==> src/rtl/pin_route_sequencer.sv <==
// Sequences pin-route mux changes: gate affected drivers and freeze inputs, drain,
// switch the select, settle, then release. Prop Plug wins pmodD over the alternate PS/2 route.
module pin_route_sequencer #(
  parameter int unsigned DRAIN_CYCLES  = 16,
  parameter int unsigned SETTLE_CYCLES = 64
) (
  input  logic       clk_cog,
  input  logic       nres,
  input  logic [3:0] req_sel,
  input  logic       hold,
  output logic [3:0] route_sel,
  output logic [3:0] oe_gate,
  output logic [3:0] in_freeze,
  output logic       busy,
  output logic       conflict,
  output logic       change_pulse
);

  typedef enum logic [1:0] {
    IDLE   = 2'd0,
    DRAIN  = 2'd1,
    SWITCH = 2'd2,
    SETTLE = 2'd3
  } state_t;

  localparam logic [15:0] DRAIN_LOAD  = 16'(DRAIN_CYCLES - 32'd1);
  localparam logic [15:0] SETTLE_LOAD = 16'(SETTLE_CYCLES - 32'd1);

  state_t      state_r, state_s;
  logic [15:0] cnt_r, cnt_s;
  logic [3:0]  pend_r, pend_s;
  logic [3:0]  target_r, target_s;
  logic [3:0]  route_r, route_s;
  logic [3:0]  oe_r, oe_s;
  logic [3:0]  freeze_r, freeze_s;
  logic        busy_r, busy_s;
  logic        conflict_r;
  logic        pulse_r, pulse_s;
  logic [3:0]  eff_s;
  logic [3:0]  diff_s;

  // Prop Plug on pmodD masks the alternate PS/2 request.
  assign eff_s  = {req_sel[3:1], req_sel[0] & ~req_sel[3]};
  assign diff_s = eff_s ^ route_r;

  // Next-state and next-output logic for the sequencer.
  always_comb begin
    state_s  = state_r;
    cnt_s    = cnt_r;
    pend_s   = pend_r;
    target_s = target_r;
    route_s  = route_r;
    oe_s     = oe_r;
    freeze_s = freeze_r;
    busy_s   = busy_r;
    pulse_s  = 1'b0;
    case (state_r)
      IDLE: begin
        if ((diff_s != 4'b0000) && !hold) begin
          pend_s   = diff_s;
          target_s = eff_s;
          oe_s     = ~diff_s;
          freeze_s = diff_s;
          busy_s   = 1'b1;
          cnt_s    = DRAIN_LOAD;
          state_s  = DRAIN;
        end else begin
          state_s = IDLE;
        end
      end
      DRAIN: begin
        if (cnt_r == 16'd0) begin
          state_s = SWITCH;
        end else begin
          cnt_s = cnt_r - 16'd1;
        end
      end
      SWITCH: begin
        route_s = (route_r & ~pend_r) | (target_r & pend_r);
        pulse_s = 1'b1;
        cnt_s   = SETTLE_LOAD;
        state_s = SETTLE;
      end
      SETTLE: begin
        if (cnt_r == 16'd0) begin
          oe_s     = 4'b1111;
          freeze_s = 4'b0000;
          busy_s   = 1'b0;
          state_s  = IDLE;
        end else begin
          cnt_s = cnt_r - 16'd1;
        end
      end
      default: begin
        oe_s     = 4'b1111;
        freeze_s = 4'b0000;
        busy_s   = 1'b0;
        cnt_s    = 16'd0;
        state_s  = IDLE;
      end
    endcase
  end

  // State and output registers.
  always_ff @(posedge clk_cog or negedge nres) begin
    if (!nres) begin
      state_r    <= IDLE;
      cnt_r      <= 16'd0;
      pend_r     <= 4'b0000;
      target_r   <= 4'b0000;
      route_r    <= 4'b0000;
      oe_r       <= 4'b1111;
      freeze_r   <= 4'b0000;
      busy_r     <= 1'b0;
      conflict_r <= 1'b0;
      pulse_r    <= 1'b0;
    end else begin
      state_r    <= state_s;
      cnt_r      <= cnt_s;
      pend_r     <= pend_s;
      target_r   <= target_s;
      route_r    <= route_s;
      oe_r       <= oe_s;
      freeze_r   <= freeze_s;
      busy_r     <= busy_s;
      conflict_r <= req_sel[3] & req_sel[0];
      pulse_r    <= pulse_s;
    end
  end

  assign route_sel    = route_r;
  assign oe_gate      = oe_r;
  assign in_freeze    = freeze_r;
  assign busy         = busy_r;
  assign conflict     = conflict_r;
  assign change_pulse = pulse_r;

endmodule

==> config.mk <==
export PLATFORM = ihp-sg13g2
export DESIGN_NAME = pin_route_sequencer
export DESIGN_NICKNAME = d
export VERILOG_FILES = /design/src/rtl/pin_route_sequencer.sv
export SDC_FILE = /design/constraint.sdc
export NUM_CORES = 1
export LEC_CHECK = 0
export ABC_AREA = 1
export BUFFER_PORTS_ARGS = -buffer_cell sg13g2_buf_2
export CORE_UTILIZATION = 50
export CTS_BUF_LIST = sg13g2_buf_8
export DETAILED_ROUTE_END_ITERATION = 16
export PLACE_DENSITY = 0.69
export SETUP_SLACK_MARGIN = 0.5
export SYNTH_ARGS = -nofsm -noshare
export SYNTH_HDL_FRONTEND = slang
export SYNTH_SLANG_ARGS = --single-unit
==> constraint.sdc <==
create_clock -name clk_cog -period 2.2 [get_ports clk_cog]
set_input_delay 0.44 -clock clk_cog [delete_from_list [all_inputs] [get_ports clk_cog]]
set_output_delay 0.44 -clock clk_cog [all_outputs]
set_load 0.01 [all_outputs]
==> results of run 1 <==
==> worst paths after layout <==
path | start | end | slack [ns] | depth (start not counted)
max | cnt_r[0]$_DFFE_PN0P_ | cnt_r[14]$_DFFE_PN0P_ | 0.58 | 11
min | in_freeze[3]$_DFFE_PN0P_ | in_freeze[3]$_DFFE_PN0P_ | 0.29 | 2
max reg2reg | cnt_r[0]$_DFFE_PN0P_ | cnt_r[14]$_DFFE_PN0P_ | 0.58 | 11
min reg2reg | in_freeze[3]$_DFFE_PN0P_ | in_freeze[3]$_DFFE_PN0P_ | 0.29 | 2
max in group asynchronous | nres | busy$_DFFE_PN0P_ | 1.21 | 3
min in group asynchronous | nres | conflict$_DFF_PN0_ | 0.48 | 1
==> state kept, by name, indices dropped and copies added (netlist names) <==
register / count
route_sel: 4
oe_gate: 4
conflict: 1
state_r: 2
cnt_r: 16
target_r: 4
change_pulse: 1
busy: 1
in_freeze: 4
pend_r: 4
==> report_power, final <==
| group | internal [mW] | switching [mW] |
|---|---|---|
| clock network | 0.310 | 0.197 |
| logic | 0.0165 | 0.0229 |
| registers | 1.01 | 0.00499 |
==> metal layers <==
metal,global-route usage (%),up-vias
Metal3,9.93,24
Metal1,-,906
Metal2,14.7,725
Metal4,0,2
Metal5,0,-
==> cells by family (layout without fill, tap and decap cells) <==
kind of cell | count (synthesis) | in the layout
and+or+nand+nor | 123 | 123
DFF | 41 | 41
buffers and inverters | 38 | 102
AOI/OAI and AO/OA | 27 | 27
xor gates and xnor gates | 5 | 5
muxes | 1 | 1
==> through the flow <==
stage                     hold WS [ns]  cells  instance area, um2  setup WS, ns  power [mW]
after floorplan                  0.271    235                3580         0.661        1.04
after global placement           0.280    271                3870         0.518        1.07
after detailed placement         0.284    271                3870         0.509        1.07
after CTS                        0.292    287                4120         0.536        1.58
after global routing             0.312    299                4220         0.442        1.62
final                            0.290    299                4220         0.576        1.57
==> critical path: stages, from the launching register on <==
cell and delay, ns:
dfrbpq_1 0.21, nor2_2 0.08, nand4_1 0.17, nor3_2 0.16, nand4_1 0.22, nor3_2 0.15, nand3_1 0.15, nand2_2 0.09
nand2_2 0.07, buf_1 0.11, nand2_1 0.05, nand2_1 0.04
==> cell usage in the layout, fill, tap and decap left out, types with 5 or more instances in the layout <==
cell | netlist | routed
dfrbpq_1 | 41 | 41
inv_1 | 32 | 39
nor2_1 | 11 | 11
o21ai_1 | 12 | 12
nand2_1 | 64 | 64
buf_8 | 0 | 9
buf_1 | 4 | 29
nand2b_1 | 5 | 5
a21oi_1 | 15 | 15
buf_2 | 1 | 24
nand3_1 | 27 | 27
==> repair_timing <==
item	CTS	global route
endpoints found under the setup margin	0	24
gates resized for setup	0	5
setup buffers	0	12
==> area by class of cell <==
cell class	instances	area [um2]	share of cell area, %
Clock buffer	9	212	5.03
Inverter	32	174	4.13
Sequential cell	41	2010	47.6
Timing Repair Buffer	54	443	10.5
Clock inverter	7	38.1	0.903
Multi-Input combinational cell	156	1340	31.8
==> summary.txt, run 1 <==
Clock tree
  • H-Tree Depth: 3
  • Root buffer cell: buf_8
  • CTS buffer count: 9
  • Clock sinks: 41
  • Clock buffer depth: 2
  • Later-pin clock latency in the skew report: about 0.17 ns
  • CTS tree: done
  • Hold Buf Count CTS: 0
  • Clock-pin slew on the worst setup and hold paths: around 0.03 ns

Routing
  • 1st-iter DRT viols: 104
  • Final ANT Viol Nets: 0
  • DR vias/cell: 5.54
  • WL Metal4: around 70 um
  • Wire per inst: around 19 um
  • Max layer used: Metal5
  • Routed wl Metal3: 2650 um
  • Final wirelength: about 5700 um
  • Vias after detailed routing: 1,657
  • Drt first pass iters: 4
  • Wl on Metal2: 2970 um
  • Drt drc: 0

Logic synthesis
  • Compound-Gate Fraction of Synth Area: 6.85%
  • Netlist cell types: 20
  • Sequential fraction of the synthesis area: a little under three fifths
  • Post-synth top area share: between 50% and 60%
  • Most numerous cell in the Yosys netlist: nand2_1
  • Mean area per synthesized cell: 15.2 um2
  • Largest family of logic cells by synthesized area: simple AND/OR/NAND/NOR gates
  • Yosys reg bits: 41
  • Post-synthesis mux area share: less than 1%
  • Area leader, netlist: dfrbpq_1
  • Synth Warn #: 1
  • Syn Inst Count: ~240
  • Main synth FF type: dfrbpq_1
  • Post-synth top cells: nand2_1 (64), dfrbpq_1 (41), inv_1 (32)
  • Syn Nets: around 240
  • Cell Area, Synth: roughly 3600 um2
  • XOR/XNOR share of the synthesized area: between 2 and 2.5%
  • Simple-gate share of the synthesized area: 28.1%
  • Top area cells in the synthesized netlist: dfrbpq_1 (56%), nand2_1 (13%), nand3_1 (6.8%)

Timing
  • Final setup TNS: 0 ns
  • Final setup viols: 0
  • Crit share post-route: between 70% and 80%
  • Worst-margin pin slew: between 0.3 and 0.4 ns
  • Min Tclk post-route: between 1.5 and 2 ns
  • Worst slew margin: 85.2%
  • Clock Skew: ~0.0049 ns
  • Fmax: a little over 600 MHz
  • Final Hold Viols: 0
  • Max Slew Vio Count: 0
  • Max-fanout violation count: 0
  • RSZ-0062 raised after global routing: true

Worst setup path
  • Crit end category: flip-flop
  • CP Data Required Time: roughly 2.3 ns
  • Worst EP arrival: approximately 1.7 ns
  • Crit path max fanout: 5
  • Critical path class: flip-flop to flip-flop
  • Startpoint types: flip-flop

Floorplanning
  • Die area: between 10,000 and 15,000 um2
  • Core Area: ~7000 um2
  • Die Y: about 120 um
  • Chip width: about 120 um
  • Initial core utilization: 51.2%
  • I/O pin count: 22
  • Tapcells: 0
  • # rows: 22

Global routing
  • Overflow after GRT: 0
  • First-pass GRT wire length: 9580 um
  • Initial antenna violation count: 0
  • Vias in the first global route: about 1,700
  • Largest net degree at the start of global routing: 9
  • Total GRT Usage: between 6 and 7%

Finish
  • Share of layout cells above drive strength 1: a little over an eighth
  • Final net count: 301
  • Area delta synth->final: 17.9%
  • Diodes inserted: 0
  • Layout fillers: 401
  • Layout Utilization: around three fifths

Min path
  • Min-Delay Path Class: flip-flop to flip-flop

Power
  • Pwr Density: between 300 and 400 nW/um2
  • VDD IR max: between 4 and 5 mV
  • P_leak: ~190 nW

Placed design
  • RePlAce Congestion: roughly 0.47
  • HPWL after DPL: roughly 4200 um
  • Port Buf Inserts: 21

Status
  • Status: finished, final reports clean

Flow run
  • Max Cap Viol: 0
Power figures use the tool's default switching activity.
==> inputs of run 2 (changes only) <==
clock period = 1.6 ns   (was 2.2 ns; I/O delays follow)
==> summary.txt, run 2 (same netlist as run 1, synthesis figures left out) <==
Status
  • Status: finished, final reports clean

Placed design
  • Port Buf Inserts: 21 (unchanged)
  • HPWL after DPL: 4200 um (+0.15%)
  • RePlAce Congestion: 0.486 (+4.3%)
  • Dpl ws: 0.160 ns (-0.349 ns)

Routing
  • DR vias/cell: 5.45 (-1.7%)
  • Vias after detailed routing: 1,760 (+6.2%)
  • Drt first pass iters: 4 (unchanged)
  • 1st-iter DRT viols: 90 (-13%)
  • Final ANT Viol Nets: 0 (unchanged)
  • Drt drc: 0 (unchanged)
  • Final wirelength: 6360 um (+12%)
  • Wire per inst: 19.7 um (+3.3%)

Global routing
  • Total GRT Usage: 6.45% (+0.44 points)
  • First-pass GRT wire length: 10,300 um (+7.1%)
  • Vias in the first global route: 1,835 (+8.4%)
  • Metal2 usage: 15.5% (+0.84 points)
  • Largest net degree at the start of global routing: 9 (unchanged)
  • Grt Metal4 use: 0% (unchanged)
  • Initial antenna violation count: 0 (unchanged)
  • Overflow after GRT: 0 (unchanged)
  • Grt peak-use layer: Metal2
  • GR Layer Usage Metal3: 10.8% (+0.91 points)

Worst setup path
  • Critical path class: flip-flop to flip-flop
  • CP Data Required Time: 1.66 ns (-0.59 ns)
  • Startpoint types: flip-flop
  • CP cell instances: inv_1 > nand4_1 > nor3_2 > nand4_1 > nor3_2 > nand3_1 > nand2_2 > nand2_2 > buf_2 > nor2_1 > nor2b_1
  • Crit end category: flip-flop
  • Largest stage delay on the critical path: 0.19 ns (-0.03 ns)
  • Worst EP arrival: 1.51 ns (-0.17 ns)
  • Crit path max fanout: 5 (unchanged)
  • Crit-path slowest cell: dfrbpq_2

Clock tree
  • Hold Buf Count CTS: 0 (unchanged)
  • CTS buffer count: 9 (unchanged)
  • Clock-pin slew on the worst setup and hold paths: 0.03 ns (about the same)
  • Clock sinks: 41 (unchanged)
  • Root buffer cell: buf_8
  • Later-pin clock latency in the skew report: 0.17 ns (about the same)
  • Clock buffer depth: 2 (unchanged)
  • H-Tree Depth: 3 (unchanged)
  • CTS tree: done

Timing
  • Worst-margin pin slew: 0.304 ns (-0.0680 ns)
  • Fmax: 688 MHz (+12%)
  • Crit share post-route: 90.9% (+17 points)
  • Final Hold Viols: 0 (unchanged)
  • Final setup TNS: 0 ns (unchanged)
  • RSZ-0062 raised after global routing: true
  • Max-fanout violation count: 0 (unchanged)
  • Setup WS post-layout: 0.146 ns (-0.430 ns)
  • Max Slew Vio Count: 0 (unchanged)
  • Final setup viols: 0 (unchanged)
  • Clock Skew: 0.00216 ns (-0.00275 ns)
  • Worst slew margin: 87.9% (+2.7 points)
  • Min Tclk post-route: 1.45 ns (-0.170 ns)

Finish
  • Area delta synth->final: 28.8%
  • Commonest non-fill, non-tap cell in the layout: nand2_1
  • Layout Utilization: 65.9% (+5.6 points)
  • Top reg by flops: cnt_r
  • Largest register FFs: 16 (unchanged)
  • Final net count: 325 (+8.0%)
  • Diodes inserted: 0 (unchanged)
  • Share of layout cells above drive strength 1: 24.8% (+12 points)
  • Commonest cells after routing, fill and taps aside: nand2_1 (51), buf_1 (40), inv_1 (36), dfrbpq_1 (36), buf_2 (33)

Floorplanning
  • # rows: 22 (unchanged)
  • I/O pin count: 22 (unchanged)
  • Core Area: 6990 um2 (unchanged)
  • Die area: 14,300 um2 (unchanged)
  • Tapcells: 0 (unchanged)
  • Initial core utilization: 51.2% (unchanged)
  • Chip width: 120 um (unchanged)
  • Die Y: 120 um (unchanged)

Min path
  • Min-Delay Path Class: flip-flop to flip-flop

Power
  • VDD IR max: 6.12 mV (+35%)
  • Pwr Density: 470 nW/um2 (+27%)
  • P_leak: 176 nW (-7.1%)
  • Tot Pwr: 2.17 mW (+38%)

Flow run
  • Max Cap Viol: 0 (unchanged)
==> run 2: cell count changes in the layout (fill, tap and decap cells not counted), moves of 4 or more <==
| cell | previous run | this run |
|---|---|---|
| nand2_2 | 2 | 15 |
| buf_1 | 29 | 40 |
| buf_2 | 24 | 33 |
| dfrbpq_2 | 0 | 5 |
| dfrbpq_1 | 41 | 36 |
| nand2_1 | 64 | 51 |
| buf_8 | 9 | 13 |
==> run 2: final timing paths <==
kind	startpoint	endpoint	slack [ns]	cells past startpoint
worst max-delay path	cnt_r[3]$_DFFE_PN0P_	cnt_r[0]$_DFFE_PN0P_	0.15	11
worst min-delay path	in_freeze[2]$_DFFE_PN0P_	in_freeze[2]$_DFFE_PN0P_	0.29	2
worst max register to register	cnt_r[3]$_DFFE_PN0P_	cnt_r[0]$_DFFE_PN0P_	0.15	11
worst min register to register	in_freeze[2]$_DFFE_PN0P_	in_freeze[2]$_DFFE_PN0P_	0.29	2
max in group asynchronous	nres	target_r[3]$_DFFE_PN0P_	0.81	3
min in group asynchronous	nres	route_sel[1]$_DFFE_PN0P_	0.40	1
==> run 2: through the flow <==
| step | hold slack [ns] | area (um2) | instances |
|---|---|---|---|
| finish | 0.289 | 4610 | 323 |
| global route | 0.288 | 4610 | 323 |
| CTS | 0.289 | 4470 | 318 |
| detailed placement | 0.284 | 3920 | 275 |
| global placement | 0.284 | 3920 | 275 |
| floorplan | 0.271 | 3610 | 235 |
==> run 2: layer usage <==
| layer | wire length (um) | up-vias |
|---|---|---|
| Metal1 | - | 953 |
| Metal4 | 161 | 0 |
| Metal3 | 2730 | 32 |
| Metal2 | 3470 | 775 |
| Metal5 | 0 | - |
==> run 2: final cells by class <==
| type | instances | area, um2 |
|---|---|---|
| multi-input cells | 156 | 1430 |
| clock buffers | 9 | 212 |
| repair buffers | 78 | 729 |
| inverters | 32 | 183 |
| fillers | 360 | 2380 |
| flip-flops and latches | 41 | 2020 |
| clock inverters | 7 | 38.1 |
==> run 2: what timing repair did <==
action | 4_1_cts | 5_1_grt
setup endpoints to repair | 30 | 35
setup buffers | 27 | 5
resized for setup | 24 | 21
pin swaps | 3 | 8
==> run 2: critical path, delay by kind of cell, from the launching register on <==
kind                   cells  cell delay [ns]
buffers and inverters      2             0.17
DFF                        1             0.19
and+or+nand+nor            9             0.98
==> run 2: power breakdown <==
group | switching [mW] | internal, mW | total (mW)
Sequential | 0.00696 | 1.40 | 1.40
Combinational | 0.0362 | 0.0328 | 0.0690
Clock | 0.267 | 0.426 | 0.693
Total | 0.310 | 1.86 | 2.17
==> inputs of run 3 (changes only) <==
CORE_UTILIZATION = 45   (was 50)
MAX_ROUTING_LAYER = Metal4   (was default)
PLACE_DENSITY = 0.62   (was 0.69)
==> summary.txt, run 3 (same netlist as run 1, synthesis figures left out) <==
Status
  • Status: finished, final reports clean

Floorplanning
  • # rows: 23 (+4.5%)
  • Core Area: 7720 um2 (+11%)
  • Die area: 15,400 um2 (+7.8%)
  • Chip width: 124 um (+3.8%)
  • Die Y: 124 um (+3.8%)
  • Tapcells: 0 (unchanged)
  • Initial core utilization: 46.3% (-4.9 points)
  • I/O pin count: 22 (unchanged)

Timing
  • Clock Skew: 0.00395 ns (+0.00179 ns)
  • Min Tclk post-route: 1.43 ns (-0.0257 ns)
  • Max Slew Vio Count: 0 (unchanged)
  • Crit share post-route: 89.3% (-1.6 points)
  • Fmax: 700 MHz (+1.8%)
  • Worst slew margin: 90.4% (+2.5 points)
  • Final setup viols: 0 (unchanged)
  • Final Hold Viols: 0 (unchanged)
  • Worst-margin pin slew: 0.242 ns (-0.0624 ns)
  • Final setup TNS: 0 ns (unchanged)
  • Hold slack: 0.294 ns (+0.00425 ns)
  • Max-fanout violation count: 0 (unchanged)
  • RSZ-0062 raised after global routing: true
  • Setup WS post-layout: 0.172 ns (+0.0257 ns)

Finish
  • Final Instance Area: 4490 um2 (-2.6%)
  • Area delta synth->final: 25.4%
  • Sequential cell area: 2020 um2 (unchanged)
  • Commonest cells after routing, fill and taps aside: nand2_1 (61), buf_1 (41), inv_1 (36), dfrbpq_1 (36), buf_2 (28)
  • Layout fillers: 453 (+26%)
  • Commonest non-fill, non-tap cell in the layout: nand2_1
  • Diodes inserted: 0 (unchanged)
  • Share of layout cells above drive strength 1: 19.5% (-5.3 points)
  • Non-Filler Instances: 318 (-1.5%)
  • Largest register FFs: 16 (unchanged)
  • Layout Utilization: 58.1% (-7.8 points)
  • Top reg by flops: cnt_r
  • Final net count: 320 (-1.5%)
  • Multi-input combinational cell area: 1380 um2 (-3.2%)

Worst setup path
  • CP cell instances: nor2_2 > nand4_1 > nor3_2 > nand4_1 > nor3_2 > nand3_1 > buf_1 > buf_1 > buf_1 > nand2b_1 > a21oi_1
  • R2R Setup Slk: 0.17 ns (+0.03 ns)
  • Worst EP arrival: 1.48 ns (-0.03 ns)
  • Crit path max fanout: 3 (-2)
  • Crit end category: flip-flop
  • Largest stage delay on the critical path: 0.18 ns (about the same)
  • Critical path class: flip-flop to flip-flop
  • Startpoint types: flip-flop
  • CP Data Required Time: 1.65 ns (about the same)
  • CP dominant cell by count: buf_1
  • Crit-path slowest cell: dfrbpq_2

Placed design
  • HPWL after DPL: 4320 um (+2.7%)
  • Port Buf Inserts: 21 (unchanged)
  • DP Cell Count: 276 (+0.36%)
  • DP Area: 3920 um2 (about the same)
  • RePlAce Congestion: 0.616 (+27%)
  • Dpl ws: 0.110 ns (-0.0500 ns)

Global routing
  • Overflow after GRT: 0 (unchanged)
  • Vias in the first global route: 1,875 (+2.2%)
  • Total GRT Usage: 8.22% (+1.8 points)
  • Largest net degree at the start of global routing: 9 (unchanged)
  • Initial antenna violation count: 0 (unchanged)
  • First-pass GRT wire length: 10,300 um (+0.84%)

Clock tree
  • Clock sinks: 41 (unchanged)
  • Root buffer cell: buf_8
  • Hold Buf Count CTS: 0 (unchanged)
  • Clock buffer depth: 2 (unchanged)
  • Clock-pin slew on the worst setup and hold paths: 0.03 ns (about the same)
  • H-Tree Depth: 3 (unchanged)
  • CTS buffer count: 9 (unchanged)
  • Later-pin clock latency in the skew report: 0.17 ns (about the same)
  • CTS tree: done

Power
  • Tot Pwr: 2.18 mW (+0.67%)
  • VDD IR max: 4.14 mV (-32%)
  • P_leak: 221 nW (+25%)
  • Pwr Density: 486 nW/um2 (+3.4%)

Routing
  • Final ANT Viol Nets: 0 (unchanged)
  • Drt first pass iters: 4 (unchanged)
  • Final wirelength: 6250 um (-1.7%)
  • Vias after detailed routing: 1,693 (-3.8%)
  • DR vias/cell: 5.32 (-2.3%)
  • Wire per inst: 19.7 um (-0.20%)
  • Drt drc: 0 (unchanged)
  • 1st-iter DRT viols: 87 (-3.3%)

Min path
  • Min-Delay Path Class: flip-flop to flip-flop

Flow run
  • Max Cap Viol: 0 (unchanged)
## run 3: changes by cell type in the layout (fill, tap and decap cells not counted), sizes merged
cell,change
buf,-5
## run 3: area by class of cell
type                            instances  share of cell area (%)
Clock inverter                          7                   0.849
Timing Repair Buffer                   73                    14.7
Sequential cell                        41                    45.0
Multi-Input combinational cell        156                    30.8
Inverter                               32                    4.00
Clock buffer                            9                    4.73
## run 3: timing repair
item	in CTS	in global routing
pin swaps	7	12
setup buffers	21	5
hold endpoints to repair	0	0
resized for setup	16	12
setup endpoints to repair	34	35
## run 3: worst paths after layout
path | from | to | cells past startpoint
max | cnt_r[1]$_DFFE_PN0P_ | state_r[1]$_DFFE_PN0P_ | 11
min | in_freeze[2]$_DFFE_PN0P_ | in_freeze[2]$_DFFE_PN0P_ | 2
max reg2reg | cnt_r[1]$_DFFE_PN0P_ | state_r[1]$_DFFE_PN0P_ | 11
min reg2reg | in_freeze[2]$_DFFE_PN0P_ | in_freeze[2]$_DFFE_PN0P_ | 2
max in group asynchronous | nres | cnt_r[14]$_DFFE_PN0P_ | 3
min in group asynchronous | nres | cnt_r[2]$_DFFE_PN0P_ | 1
## run 3: routing by layer
metal / global-route usage, % / up-vias / routed length [um]
Metal5: - / - / 0
Metal4: 0 / 0 / 144
Metal3: 9.84 / 21 / 2790
Metal2: 14.3 / 727 / 3310
Metal1: - / 945 / -
## run 3: power breakdown
group	switching, mW	internal [mW]
Sequential	0.00691	1.40
Clock	0.281	0.426
Combinational	0.0362	0.0334
Total	0.324	1.86
## run 3: critical path, delay by kind of cell (launching register included)
family / cells / cell delay [ns]
DFF: 1 / 0.18
AOI/OAI and AO/OA: 1 / 0.07
buffers and inverters: 3 / 0.22
and+or+nand+nor: 7 / 0.84
